==> src/rtl/breath_pkg.sv <==
// Shared types and defaults for the breathing-LED sequencer.
package breath_pkg;

   typedef enum logic [1:0] {
      PH_RISE    = 2'd0,
      PH_HOLD_HI = 2'd1,
      PH_FALL    = 2'd2,
      PH_HOLD_LO = 2'd3
   } phase_t;

   localparam int unsigned DUTY_W_DEF     = 4;
   localparam int unsigned SPEED_W_DEF    = 4;
   localparam int unsigned SPEED_INIT_DEF = 4;
   localparam int unsigned HOLD_STEPS_DEF = 2;

   // All-ones value of a w-bit field.
   function automatic int unsigned max_val(input int unsigned w);
      return (32'd1 << w) - 32'd1;
   endfunction

endpackage

==> src/rtl/key_edge.sv <==
// Rising-edge detector for one debounced key level.
module key_edge (
   input  logic clk,
   input  logic rst,
   input  logic level,
   output logic pulse
);

   logic level_q;

   // Remember the previous level to spot low-to-high transitions.
   always_ff @(posedge clk or posedge rst) begin
      if (rst) level_q <= 1'b0;
      else     level_q <= level;
   end

   assign pulse = level & ~level_q;

endmodule

==> src/rtl/breath_ctrl.sv <==
// Breathing-LED sequencer: key-driven speed, paced rise/hold/fall/hold
// duty envelope, duty updates presented only at PWM frame boundaries.
module breath_ctrl
   import breath_pkg::*;
#(
   parameter int unsigned DUTY_W     = DUTY_W_DEF,
   parameter int unsigned SPEED_W    = SPEED_W_DEF,
   parameter int unsigned SPEED_INIT = SPEED_INIT_DEF,
   parameter int unsigned HOLD_STEPS = HOLD_STEPS_DEF
) (
   input  logic               clk,
   input  logic               rst,
   input  logic               key_up,
   input  logic               key_down,
   output logic [DUTY_W-1:0]  duty,
   output logic               load,
   output logic [SPEED_W-1:0] speed,
   output logic [1:0]         phase
);

   localparam logic [DUTY_W-1:0]  DUTY_MAX  = DUTY_W'(max_val(DUTY_W));
   localparam logic [SPEED_W-1:0] SPEED_MAX = SPEED_W'(max_val(SPEED_W));
   localparam logic [SPEED_W-1:0] SPEED_MIN = SPEED_W'(1);
   localparam int unsigned        HOLD_W    = (HOLD_STEPS > 1) ? $clog2(HOLD_STEPS) : 1;
   localparam logic [HOLD_W-1:0]  HOLD_LAST = HOLD_W'(HOLD_STEPS - 1);

   logic [DUTY_W-1:0]  frm_cnt;
   logic [SPEED_W-1:0] pace_cnt;
   logic [SPEED_W-1:0] thr;
   logic [HOLD_W-1:0]  hold_cnt, hold_nxt;
   logic [DUTY_W-1:0]  duty_nxt;
   logic               frame_tick, step;
   logic               up_pulse, down_pulse;
   phase_t             state, state_nxt;

   key_edge u_up   (.clk(clk), .rst(rst), .level(key_up),   .pulse(up_pulse));
   key_edge u_down (.clk(clk), .rst(rst), .level(key_down), .pulse(down_pulse));

   assign frame_tick = (frm_cnt == DUTY_MAX);
   assign thr        = SPEED_MAX - speed;
   // >= rather than == so a speed increase below the current pace count never stalls
   assign step       = frame_tick && (pace_cnt >= thr);
   assign phase      = state;

   // Free-running frame counter; load marks the first cycle after each wrap.
   always_ff @(posedge clk or posedge rst) begin
      if (rst) begin
         frm_cnt <= '0;
         load    <= 1'b0;
      end else begin
         frm_cnt <= frm_cnt + DUTY_W'(1);
         load    <= frame_tick;
      end
   end

   // Speed setting: single key edges move it one notch, saturating at 1 and max.
   always_ff @(posedge clk or posedge rst) begin
      if (rst)
         speed <= SPEED_W'(SPEED_INIT);
      else if (up_pulse && !down_pulse && speed != SPEED_MAX)
         speed <= speed + SPEED_W'(1);
      else if (down_pulse && !up_pulse && speed != SPEED_MIN)
         speed <= speed - SPEED_W'(1);
   end

   // Frame pacing: count frames until the speed-derived threshold is reached.
   always_ff @(posedge clk or posedge rst) begin
      if (rst)
         pace_cnt <= '0;
      else if (frame_tick)
         pace_cnt <= step ? '0 : pace_cnt + SPEED_W'(1);
   end

   // Envelope state, duty and hold counter registers.
   always_ff @(posedge clk or posedge rst) begin
      if (rst) begin
         state    <= PH_RISE;
         duty     <= '0;
         hold_cnt <= '0;
      end else begin
         state    <= state_nxt;
         duty     <= duty_nxt;
         hold_cnt <= hold_nxt;
      end
   end

   // Envelope next-state: advances only on a step, which always ends a frame.
   always_comb begin
      state_nxt = state;
      duty_nxt  = duty;
      hold_nxt  = hold_cnt;
      if (step) begin
         case (state)
            PH_RISE: begin
               duty_nxt = duty + DUTY_W'(1);
               if (duty == DUTY_MAX - DUTY_W'(1)) begin
                  state_nxt = PH_HOLD_HI;
                  hold_nxt  = '0;
               end
            end
            PH_HOLD_HI: begin
               if (hold_cnt == HOLD_LAST) begin
                  state_nxt = PH_FALL;
                  hold_nxt  = '0;
               end else begin
                  hold_nxt = hold_cnt + HOLD_W'(1);
               end
            end
            PH_FALL: begin
               duty_nxt = duty - DUTY_W'(1);
               if (duty == DUTY_W'(1)) begin
                  state_nxt = PH_HOLD_LO;
                  hold_nxt  = '0;
               end
            end
            PH_HOLD_LO: begin
               if (hold_cnt == HOLD_LAST) begin
                  state_nxt = PH_RISE;
                  hold_nxt  = '0;
               end else begin
                  hold_nxt = hold_cnt + HOLD_W'(1);
               end
            end
         endcase
      end
   end

endmodule

==> config.mk <==
export PLATFORM = asap7
export DESIGN_NAME = breath_ctrl
export DESIGN_NICKNAME = d
export VERILOG_FILES = /design/src/rtl/breath_pkg.sv /design/src/rtl/key_edge.sv /design/src/rtl/breath_ctrl.sv
export SDC_FILE = /design/constraint.sdc
export NUM_CORES = 1
export LEC_CHECK = 0
export ABC_AREA = 1
export BUFFER_PORTS_ARGS = -buffer_cell BUFx4_ASAP7_75t_R
export CAP_MARGIN = 0
export CORE_UTILIZATION = 50
export CORNER = TC
export DETAILED_ROUTE_END_ITERATION = 10
export PLACE_DENSITY = 0.79
export REMOVE_ABC_BUFFERS = 1
export SYNTH_ARGS = -nofsm -noshare
export SYNTH_HDL_FRONTEND = slang
export SYNTH_SLANG_ARGS = --single-unit
export TNS_END_PERCENT = 5
==> constraint.sdc <==
# times in ps, capacitances in fF
create_clock -name clk -period 220 [get_ports clk]
set_input_delay 22 -clock clk [delete_from_list [all_inputs] [get_ports clk]]
set_output_delay 22 -clock clk [all_outputs]
set_load 2 [all_outputs]
==> results.txt, run 1 <==
Status - complete, but fails checks
Failing checks - negative setup slack
Detailed-route wire length - 332 um
First-pass GRT wire length - 602 um
Starting Density - 51.08%
P&R area growth vs syn - 27.47%
Worst Tran Pin Value - 116.8 ps
DRT Pass-1 Iters - 4
Synth unique cells - 28
Synthesized flop and latch total - 22
Dominant cell type by area after synthesis - DFFASRHQNx1
Via total after detailed routing - 1473
Vias/cell - 5.132
Minimum clock period - 248.9 ps
Launch point of the worst reg-to-reg path - speed[3]
Max-cap violations - 0
Mapped Area - 23.46 um^2
Final hold vios - 0
Io pins - 15
Vias in the first global route - 1403
Critical Path End - speed[2]
Nets - 243
WL M3 - 176 um
Drt drc - 0
Crit Reg-Reg Endpoint - speed[2]
Total die area - 78.30 um^2
Fin. max-slew vios - 0
Slew headroom - 63.49%
Arr. time, crit path - 283 ps
Port Buf Inserts - 14
Final Core Density - 65.11%
Total gr overflow - 0
Pin count of the biggest net entering global routing - 14
Setup crit start - speed[3]
Final std cells w/o fill - 287
Final setup viols - 17
CTS tree - done
Ys Warns - 1
CP Data Required Time - 254 ps
Worst-Skew Late Latency - 47 ps
Clock buffer depth - 2
Most common cell after layout, fill and taps aside - BUFx3
Peak VDD IR - 3.719 mV
Synth top area share - 35.55%
Syn avg cell area - 0.1380 um^2
Critical Path End Type - flop
Sequential cell area - 8.340 um^2
Core Rows - 25
Clock Tree Root - BUFx2
Reg clk slew, reported paths - 33 ps
Post-route ant nets - 0
# diodes - 0
Leak Pwr - 0.02618 uW
Worst-case reg-to-reg path depth - 7
H-tree depth - 1
Placed insts - 280
Die Y - 8.849 um
Commonest non-fill, non-tap cells in the layout - 30 x BUFx3, 25 x NAND2x1, 24 x NOR2x1, 22 x DFFASRHQNx1, 22 x TIEHIx1
Wire length on M4 - 22 um
Max FO, Critical Path - 5
Top cells by area, synth - DFFASRHQNx1 36%, NAND2x1 9.3%, NOR2x1 8.9%
Unrepaired setup endpoints after global routing - yes
CTS Sinks - 22
Fraction of registers with async set or reset after synthesis - 100.0%
Cell area after layout - 29.90 um^2
Wire length per cell - 1.157 um
Share of post-route cells with drive strength above 1 - 38.40%
Number of CTS-inserted buffers - 3
Max Freq - 4018 MHz
Reg2reg setup slack - -29 ps
Dominant synthesized flop cell - DFFASRHQNx1
Core area - 45.93 um^2
Gr usage total - 5.901%
Die Width - 8.849 um
GP Congestion - 0.5219
Tightest Hold Check Type - primary input to asynchronous set/reset pin
Critical path launch point type - flop
Synth Instances - 170
Cell Area, Placed - 28.96 um^2
DP HPWL - 284.3 um
Post-CTS setup buffers - 0
Final period utilization - 113.1%
Crit path kind - flop to flop
Drt first-iter violations - 26
Register area share after synthesis - 35.55%
Final worst slack - -28.87 ps
Multi-input logic area - 12.68 um^2
FILL cells - 243
Post-Route Skew - 4.439 ps
Pwr dens - 17380 nW/um^2
M2 wire length - 125 um
## where the power goes
part	switching, uW	internal (uW)
combinational	158	166
sequential	29.9	119
clock	32.8	14.3
## per-stage QoR
stage | hold slack, ps | total power, uW | TNS (ps) | setup WS (ps)
after floorplan | 11.62 | 366.1 | -456.1 | -39.66
after global placement | 35.60 | 456.5 | -302.5 | -24.83
after detailed placement | 35.59 | 459.2 | -338.3 | -27.15
after CTS | 3.887 | 515.5 | -360.9 | -27.49
after global routing | 3.183 | 539.4 | -499.9 | -37.89
final | 2.705 | 519.7 | -353.0 | -28.87
## final cells by class
type                    count  share of cell area (%)
clock buffers               3                  0.7314
well taps                  50                   4.876
inverters                  25                   4.486
multi-input cells         114                   42.42
repair buffers             51                   16.38
flip-flops and latches     22                   27.89
tie cells                  22                   3.218
## critical path: stages (launching register included)
cell and delay [ps]:
DFFASRHQNx1 87, BUFx3 37, AND2x4 21, NAND2x1 13, NAND2x1 17, AOI21x1 16
NAND2x1 11, XOR2x2 33
## registers in the layout, summed over array words and instances (netlist names)
register	flops
pace_cnt	4
load	1
hold_cnt	1
speed	4
phase	2
u_up.level_q	1
u_down.level_q	1
duty	4
frm_cnt	4
## timing repair
action	in CTS	in global routing
hold endpoints to repair	2	0
pin swaps	11	3
endpoints found under the setup margin	20	19
hold buffers	4	0
resized for setup	13	5
## cell usage after synthesis (3+ instances only)
cell type / instances
AND2x2: 6
AO21x1: 4
AOI21x1: 6
BUFx6f: 3
DFFASRHQNx1: 22
INVx1: 18
INVx2: 4
NAND2x1: 25
NAND2x2: 3
NOR2x1: 24
OAI21x1: 18
XNOR2x2: 4
XOR2x1: 3
XOR2x2: 10
## metal layers
metal  up-vias  share of wire (%)  global-route usage, %
M4          14                6.6                  1.278
M7           -                  0                      0
M2         786                 38                  13.62
M5           0                2.1                  1.283
M3          54                 53                  12.24
M6           0                  0                      0
M1         619                  -                      -
## cell families after synthesis
family	synth area share (%)
other cells	0.1865
compound gates	13.86
flops	35.55
buf+inv	10.44
xor+xnor	11.81
simple gates	28.15
## worst min-delay path by stage
stage | to | slack (ps) | from | cells after the start
after CTS | u_up.level_q | 4 | rst | 2
after global routing | u_up.level_q | 3 | rst | 2
after global placement | u_up.level_q | 36 | key_up | 1
after detailed placement | u_up.level_q | 36 | key_up | 1
after floorplan | u_down.level_q | 12 | key_down | 0
final | u_up.level_q | 3 | rst | 2
(Power assumes the default switching activity.)
==> run 2: changes to the inputs <==
--- a/config.mk
+++ b/config.mk
@@ -8,10 +8,12 @@
 export ABC_AREA = 1
 export BUFFER_PORTS_ARGS = -buffer_cell BUFx4_ASAP7_75t_R
 export CAP_MARGIN = 0
-export CORE_UTILIZATION = 50
+export CELL_PAD_IN_SITES_DETAIL_PLACEMENT = 0
+export CELL_PAD_IN_SITES_GLOBAL_PLACEMENT = 1
+export CORE_UTILIZATION = 43
 export CORNER = TC
 export DETAILED_ROUTE_END_ITERATION = 10
-export PLACE_DENSITY = 0.79
+export PLACE_DENSITY = 0.83
 export REMOVE_ABC_BUFFERS = 1
 export SYNTH_ARGS = -nofsm -noshare
 export SYNTH_HDL_FRONTEND = slang
==> results.txt, run 2 (synthesis gave the netlist of run 1 again) <==
Worst-Skew Late Latency - 47 ps (about the same)
Commonest non-fill, non-tap cells in the layout - 28 x BUFx3, 24 x NAND2x1, 24 x NOR2x1, 22 x DFFASRHQNx1, 22 x TIEHIx1
Peak VDD IR - 4.209 mV (+13%)
H-tree depth - 1 (unchanged)
Final setup viols - 15 (-2)
Core Rows - 27 (+8.0%)
Via total after detailed routing - 1480 (+0.48%)
WL M3 - 156 um (-11%)
Max-cap violations - 0 (unchanged)
Clock buffer depth - 2 (unchanged)
Core area - 53.54 um^2 (+17%)
Wire length on M4 - 12 um (-45%)
Critical Path End Type - flop
Arr. time, crit path - 275 ps (-8 ps)
Worst Tran Pin Value - 71.05 ps (-45.77 ps)
Slowest CP cell - DFFASRHQNx1
CTS tree - done
Final worst slack - -22.28 ps (+6.584 ps)
Wire length per cell - 1.114 um (-3.7%)
Number of CTS-inserted buffers - 3 (unchanged)
Cell area after layout - 31.00 um^2 (+3.7%)
Drt first-iter violations - 17 (-35%)
Cell Chain, Critical Path - BUFx3 > INVx3 > NAND2x2 > OAI21x1 > NAND2x1 > XOR2x2
Starting Density - 43.82% (-7.3 points)
Status - complete, but fails checks
GP Congestion - 0.5435 (+4.1%)
Die Y - 9.386 um (+6.1%)
Crit-path max cell delay - 83 ps (-4 ps)
Total die area - 88.10 um^2 (+13%)
CP Data Required Time - 252 ps (about the same)
# diodes - 0 (unchanged)
Reg clk slew, reported paths - 36 ps (+3 ps)
Pin count of the biggest net entering global routing - 16 (+2)
M2 wire length - 152 um (+22%)
Io pins - 15 (unchanged)
Nets - 248 (+2.1%)
Max Freq - 4127 MHz (+2.7%)
Pwr dens - 17650 nW/um^2 (+1.6%)
Gr usage total - 5.027% (-0.87 points)
Reg2reg setup slack - -22 ps (+7 ps)
Failing checks - negative setup slack
Critical path launch point type - flop
CTS Sinks - 22 (unchanged)
Final std cells w/o fill - 297 (+3.5%)
Share of post-route cells with drive strength above 1 - 41.15% (+2.8 points)
Final period utilization - 110.1% (-3.0 points)
Total gr overflow - 0 (unchanged)
P&R area growth vs syn - 32.13%
Leak Pwr - 0.02826 uW (+7.9%)
Most common cell after layout, fill and taps aside - BUFx3
Vias in the first global route - 1439 (+2.6%)
First-pass GRT wire length - 591 um (-1.8%)
DRT Pass-1 Iters - 3 (-1)
Drt drc - 0 (unchanged)
Post-Route Skew - 4.209 ps (-0.2299 ps)
Fin. max-slew vios - 0 (unchanged)
Final setup TNS - -226.0 ps (+127.0 ps)
Final hold vios - 0 (unchanged)
Port Buf Inserts - 14 (unchanged)
Cell Area, Placed - 29.25 um^2 (+1.0%)
Detailed-route wire length - 331 um (-0.30%)
Clock Tree Root - BUFx2
Minimum clock period - 242.3 ps (-6.584 ps)
Post-route ant nets - 0 (unchanged)
Placed insts - 284 (+1.4%)
Die Width - 9.386 um (+6.1%)
Crit path kind - flop to flop
DP HPWL - 279 um (-1.9%)
Max FO, Critical Path - 4 (-1)
Vias/cell - 4.983 (-2.9%)
Unrepaired setup endpoints after global routing - yes
Slew headroom - 77.80% (+14 points)
Tightest Hold Check Type - primary input to asynchronous set/reset pin
Fin Hold WS - 4.917 ps (+2.212 ps)
-- run 2: worst max-delay path, delay by kind of cell, from the launching register on --
family                    cells  cell delay (ps)
and+or+nand+nor               2               34
xor gates and xnor gates      1               39
DFF                           1               83
AOI/OAI and AO/OA             1               27
buffers and inverters         2               45
-- run 2: area by class of cell --
cell class	instances	area, um^2
Fill cell	299	22.54
Multi-Input combinational cell	114	12.70
Sequential cell	22	8.340
Timing Repair Buffer	56	5.686
Tap cell	54	1.575
Inverter	25	1.341
Tie cell	22	0.9623
Clock buffer	4	0.3937
-- run 2: power by group --
| group | internal (uW) | leakage [uW] | switching [uW] | total (uW) |
|---|---|---|---|---|
| Combinational | 177 | 0.0243 | 161 | 337 |
| Clock | 29.3 | 0.000443 | 34.3 | 63.6 |
| Sequential | 119 | 0.00355 | 27.6 | 146 |
| Total | 324 | 0.0283 | 223 | 547 |
-- run 2: metal layers --
metal	vias up	share of wire (%)	GRT usage [%]
M7	-	0	0
M6	0	0	0
M5	0	2.4	1.120
M4	13	3.6	1.490
M3	42	47	9.717
M2	794	46	12.13
M1	631	-	-
-- run 2: worst paths after layout --
path / startpoint / to / depth (start not counted)
worst min register to register: hold_cnt / hold_cnt / 1
worst min-delay path: rst / phase[1] / 3
min in group clk: key_up / u_up.level_q / 3
worst max register to register: speed[2] / speed[0] / 6
max in group asynchronous: rst / speed[2] / 4
worst max-delay path: speed[2] / speed[0] / 6
-- run 2: timing repair --
item,in CTS,in global routing
hold endpoints to repair,9,0
setup endpoints to repair,22,23
pin swaps,14,2
setup buffers,4,0
gates resized for setup,13,9
hold buffers,5,0
gates cloned,0,0
-- run 2: per-stage QoR --
stage          setup WS (ps)  total power [uW]  utilization [%]
2_1_floorplan         -39.66             366.1                -
3_3_place_gp          -25.85             462.8            54.63
3_5_place_dp          -29.32             464.1            54.63
4_1_cts               -23.02             546.5            57.49
5_1_grt               -33.55             570.4            57.90
6_report              -22.28             547.2            57.90
==> run 3: changes to the inputs <==
--- a/config.mk
+++ b/config.mk
@@ -5,16 +5,16 @@
 export SDC_FILE = /design/constraint.sdc
 export NUM_CORES = 1
 export LEC_CHECK = 0
-export ABC_AREA = 1
+export ABC_AREA = 0
 export BUFFER_PORTS_ARGS = -buffer_cell BUFx4_ASAP7_75t_R
 export CAP_MARGIN = 0
 export CELL_PAD_IN_SITES_DETAIL_PLACEMENT = 0
 export CELL_PAD_IN_SITES_GLOBAL_PLACEMENT = 1
-export CORE_UTILIZATION = 43
+export CORE_UTILIZATION = 42
 export CORNER = TC
 export DETAILED_ROUTE_END_ITERATION = 10
-export PLACE_DENSITY = 0.83
-export REMOVE_ABC_BUFFERS = 1
+export PLACE_DENSITY = 0.82
+export RECOVER_POWER = 50
 export SYNTH_ARGS = -nofsm -noshare
 export SYNTH_HDL_FRONTEND = slang
 export SYNTH_SLANG_ARGS = --single-unit
==> results.txt, run 3 <==
Status - complete, but fails checks
Failing checks - negative setup slack
Fin. max-slew vios - 0 (unchanged)
Most common cell after layout, fill and taps aside - BUFx3
Port Buf Inserts - 14 (unchanged)
Minimum clock period - 254.4 ps (+12.12 ps)
Crit-path max cell delay - 68 ps (-15 ps)
Post-Route Skew - 4.029 ps (-0.1796 ps)
DRT Pass-1 Iters - 2 (-1)
Worst Tran Pin Value - 73.25 ps (+2.200 ps)
Mapped Area - 17.35 um^2 (-26%)
Critical Path End Type - flop
Fin Hold WS - 7.426 ps (+2.509 ps)
Cell Area, Placed - 22.72 um^2 (-22%)
# diodes - 0 (unchanged)
Register area share after synthesis - 48.07% (+13 points)
Final worst slack - -34.40 ps (-12.12 ps)
Die Width - 8.427 um (-10%)
Cell Chain, Critical Path - XNOR2x2 > OR4x1 > AO21x2 > OR3x1 > XNOR2x2
Ys Warns - 1 (unchanged)
Synth Instances - 112 (-34%)
Synth unique cells - 29 (+3.6%)
Setup crit start - pace_cnt[2]
Slew headroom - 77.11% (-0.69 points)
Dominant synthesized flop cell - DFFASRHQNx1
Max FO, Critical Path - 2 (-2)
Leak Pwr - 0.02123 uW (-25%)
Vias/cell - 5.529 (+11%)
CTS tree - done
Share of post-route cells with drive strength above 1 - 44.69% (+3.5 points)
Unrepaired setup endpoints after global routing - yes
Crit path kind - flop to flop
Via total after detailed routing - 1244 (-16%)
Max Freq - 3931 MHz (-4.8%)
Most frequent cell after synthesis - DFFASRHQNx1
P&R area growth vs syn - 37.90%
Cell area after layout - 23.93 um^2 (-23%)
Number of CTS-inserted buffers - 3 (unchanged)
Core Rows - 23 (-15%)
H-tree depth - 1 (unchanged)
Reg clk slew, reported paths - 35 ps (about the same)
Wire length per cell - 1.267 um (+14%)
Worst-case reg-to-reg path depth - 5 (-1)
Tightest Hold Check Type - primary input to asynchronous set/reset pin
Drt drc - 0 (unchanged)
Total gr overflow - 0 (unchanged)
Slowest CP cell - DFFASRHQNx1
Most common library cells after synthesis - 22 x DFFASRHQNx1, 14 x INVx1, 10 x AND3x1
Post-route ant nets - 0 (unchanged)
DP HPWL - 227.6 um (-18%)
Pwr dens - 14970 nW/um^2 (-15%)
Gr usage total - 5.191% (+0.16 points)
Vias in the first global route - 1133 (-21%)
CTS Sinks - 22 (unchanged)
Crit Reg-Reg Endpoint - phase[1]
Clock buffer depth - 2 (unchanged)
Critical path launch point type - flop
Synthesized flop and latch total - 22 (unchanged)
Synth top area share - 48.07% (+13 points)
Final period utilization - 115.6% (+5.5 points)
Max-cap violations - 0 (unchanged)
Detailed-route wire length - 285 um (-14%)
Most used cell, CP - XNOR2x2
Io pins - 15 (unchanged)
Starting Density - 43.85% (about the same)
Final hold vios - 0 (unchanged)
First-pass GRT wire length - 470 um (-20%)
Top cells by area, synth - DFFASRHQNx1 48%, XNOR2x2 6.5%, AND3x1 5.0%
Final std cells w/o fill - 225 (-24%)
Final setup viols - 13 (-2)
Placed insts - 212 (-25%)
Dominant cell type by area after synthesis - DFFASRHQNx1
Worst-Skew Late Latency - 47 ps (about the same)
Drt first-iter violations - 27 (+10)
Total die area - 71.01 um^2 (-19%)
Commonest non-fill, non-tap cells in the layout - 25 x BUFx3, 22 x DFFASRHQNx1, 22 x TIEHIx1, 13 x BUFx4, 11 x INVx1
Fraction of registers with async set or reset after synthesis - 100.0% (unchanged)
Launch point of the worst reg-to-reg path - pace_cnt[2]
GP Congestion - 0.4706 (-13%)
Reg2reg setup slack - -34 ps (-12 ps)
Arr. time, crit path - 286 ps (+11 ps)
Die Y - 8.427 um (-10%)
Pre-CTS WS - -37.75 ps (-8.430 ps)
Nets - 185 (-25%)
FILL cells - 200 (-33%)
Peak VDD IR - 4.125 mV (-2.0%)
Core area - 39.57 um^2 (-26%)
Clock Tree Root - BUFx2
CP Data Required Time - 251 ps (about the same)
Critical Path End - phase[1]
Syn avg cell area - 0.1549 um^2 (+12%)
Pin count of the biggest net entering global routing - 15 (-1)
run 3: cell types whose count changed in the layout (fill, tap and decap cells not counted), sizes merged, moves of 3 or more:
cell | previous run | this run
AND3 | 3 | 10
AND5 | 0 | 3
BUF | 60 | 50
INV | 25 | 14
NAND2 | 28 | 4
NOR2 | 26 | 1
OA211 | 0 | 3
OAI21 | 18 | 5
OR2 | 0 | 3
OR3 | 2 | 7
XNOR2 | 4 | 8
XOR2 | 13 | 4
run 3: layout make-up:
type	instances	area [um^2]	share of cell area (%)
clock buffer	3	0.2187	0.9141
inverter	14	0.7144	2.986
multi-input combinational	71	7.961	33.27
sequential	22	8.340	34.86
tap	46	1.341	5.606
tie	22	0.9623	4.022
timing repair buffer	47	4.389	18.34
run 3: worst min-delay path by stage:
stage	endpoint	slack, ps	cells after the start
4_1_cts	frm_cnt[1]	9	3
3_3_place_gp	u_down.level_q	36	1
6_report	frm_cnt[1]	7	3
3_5_place_dp	u_down.level_q	36	1
5_1_grt	frm_cnt[1]	8	3
2_1_floorplan	u_down.level_q	12	0
run 3: report_power, final:
group | internal (uW) | switching, uW
Clock | 14.3 | 33.1
Sequential | 107 | 11.5
Combinational | 103 | 89.3
Total | 224 | 134
run 3: kinds of logic (layout without fill, tap and decap cells):
family | Yosys count | count (layout) | synth area share (%)
AOI/OAI and AO/OA | 22 | 22 | 14.71
xor gates and xnor gates | 12 | 12 | 11.18
adders and majority gates | 1 | 1 | 0.7563
buffers and inverters | 18 | 64 | 5.798
DFF | 22 | 22 | 48.07
other | 1 | 22 | 0.2521
and+or+nand+nor | 36 | 36 | 19.24
run 3: timing repair:
action / 4_1_cts / 5_1_grt
pin swaps: 8 / 4
hold endpoints to repair: 10 / 0
gates resized for setup: 11 / 2
hold buffers: 5 / 0
endpoints found under the setup margin: 15 / 17
setup buffers: 2 / 3
run 3: layer usage:
metal / up-vias / routed length, um / global-route usage, %
M5: 0 / 8 / 1.386
M2: 681 / 109 / 11.73
M3: 62 / 148 / 10.33
M7: - / 0 / 0
M1: 490 / - / -
M6: 0 / 0 / 0
M4: 11 / 19 / 2.041
run 3: per-stage QoR:
stage | total power (uW) | TNS, ps | utilization, %
2_1_floorplan | 241.8 | -308.3 | -
3_3_place_gp | 289.4 | -233.9 | 57.41
3_5_place_dp | 292.0 | -262.7 | 57.41
5_1_grt | 372.3 | -364.1 | 60.46
4_1_cts | 355.1 | -271.8 | 59.87
6_report | 358.3 | -275.5 | 60.46
run 3: worst max-delay path: cells and delay by family (launching register included):
family | cells | cell delay (ps)
xor gates and xnor gates | 2 | 69
and+or+nand+nor | 2 | 74
AOI/OAI and AO/OA | 1 | 29
DFF | 1 | 68
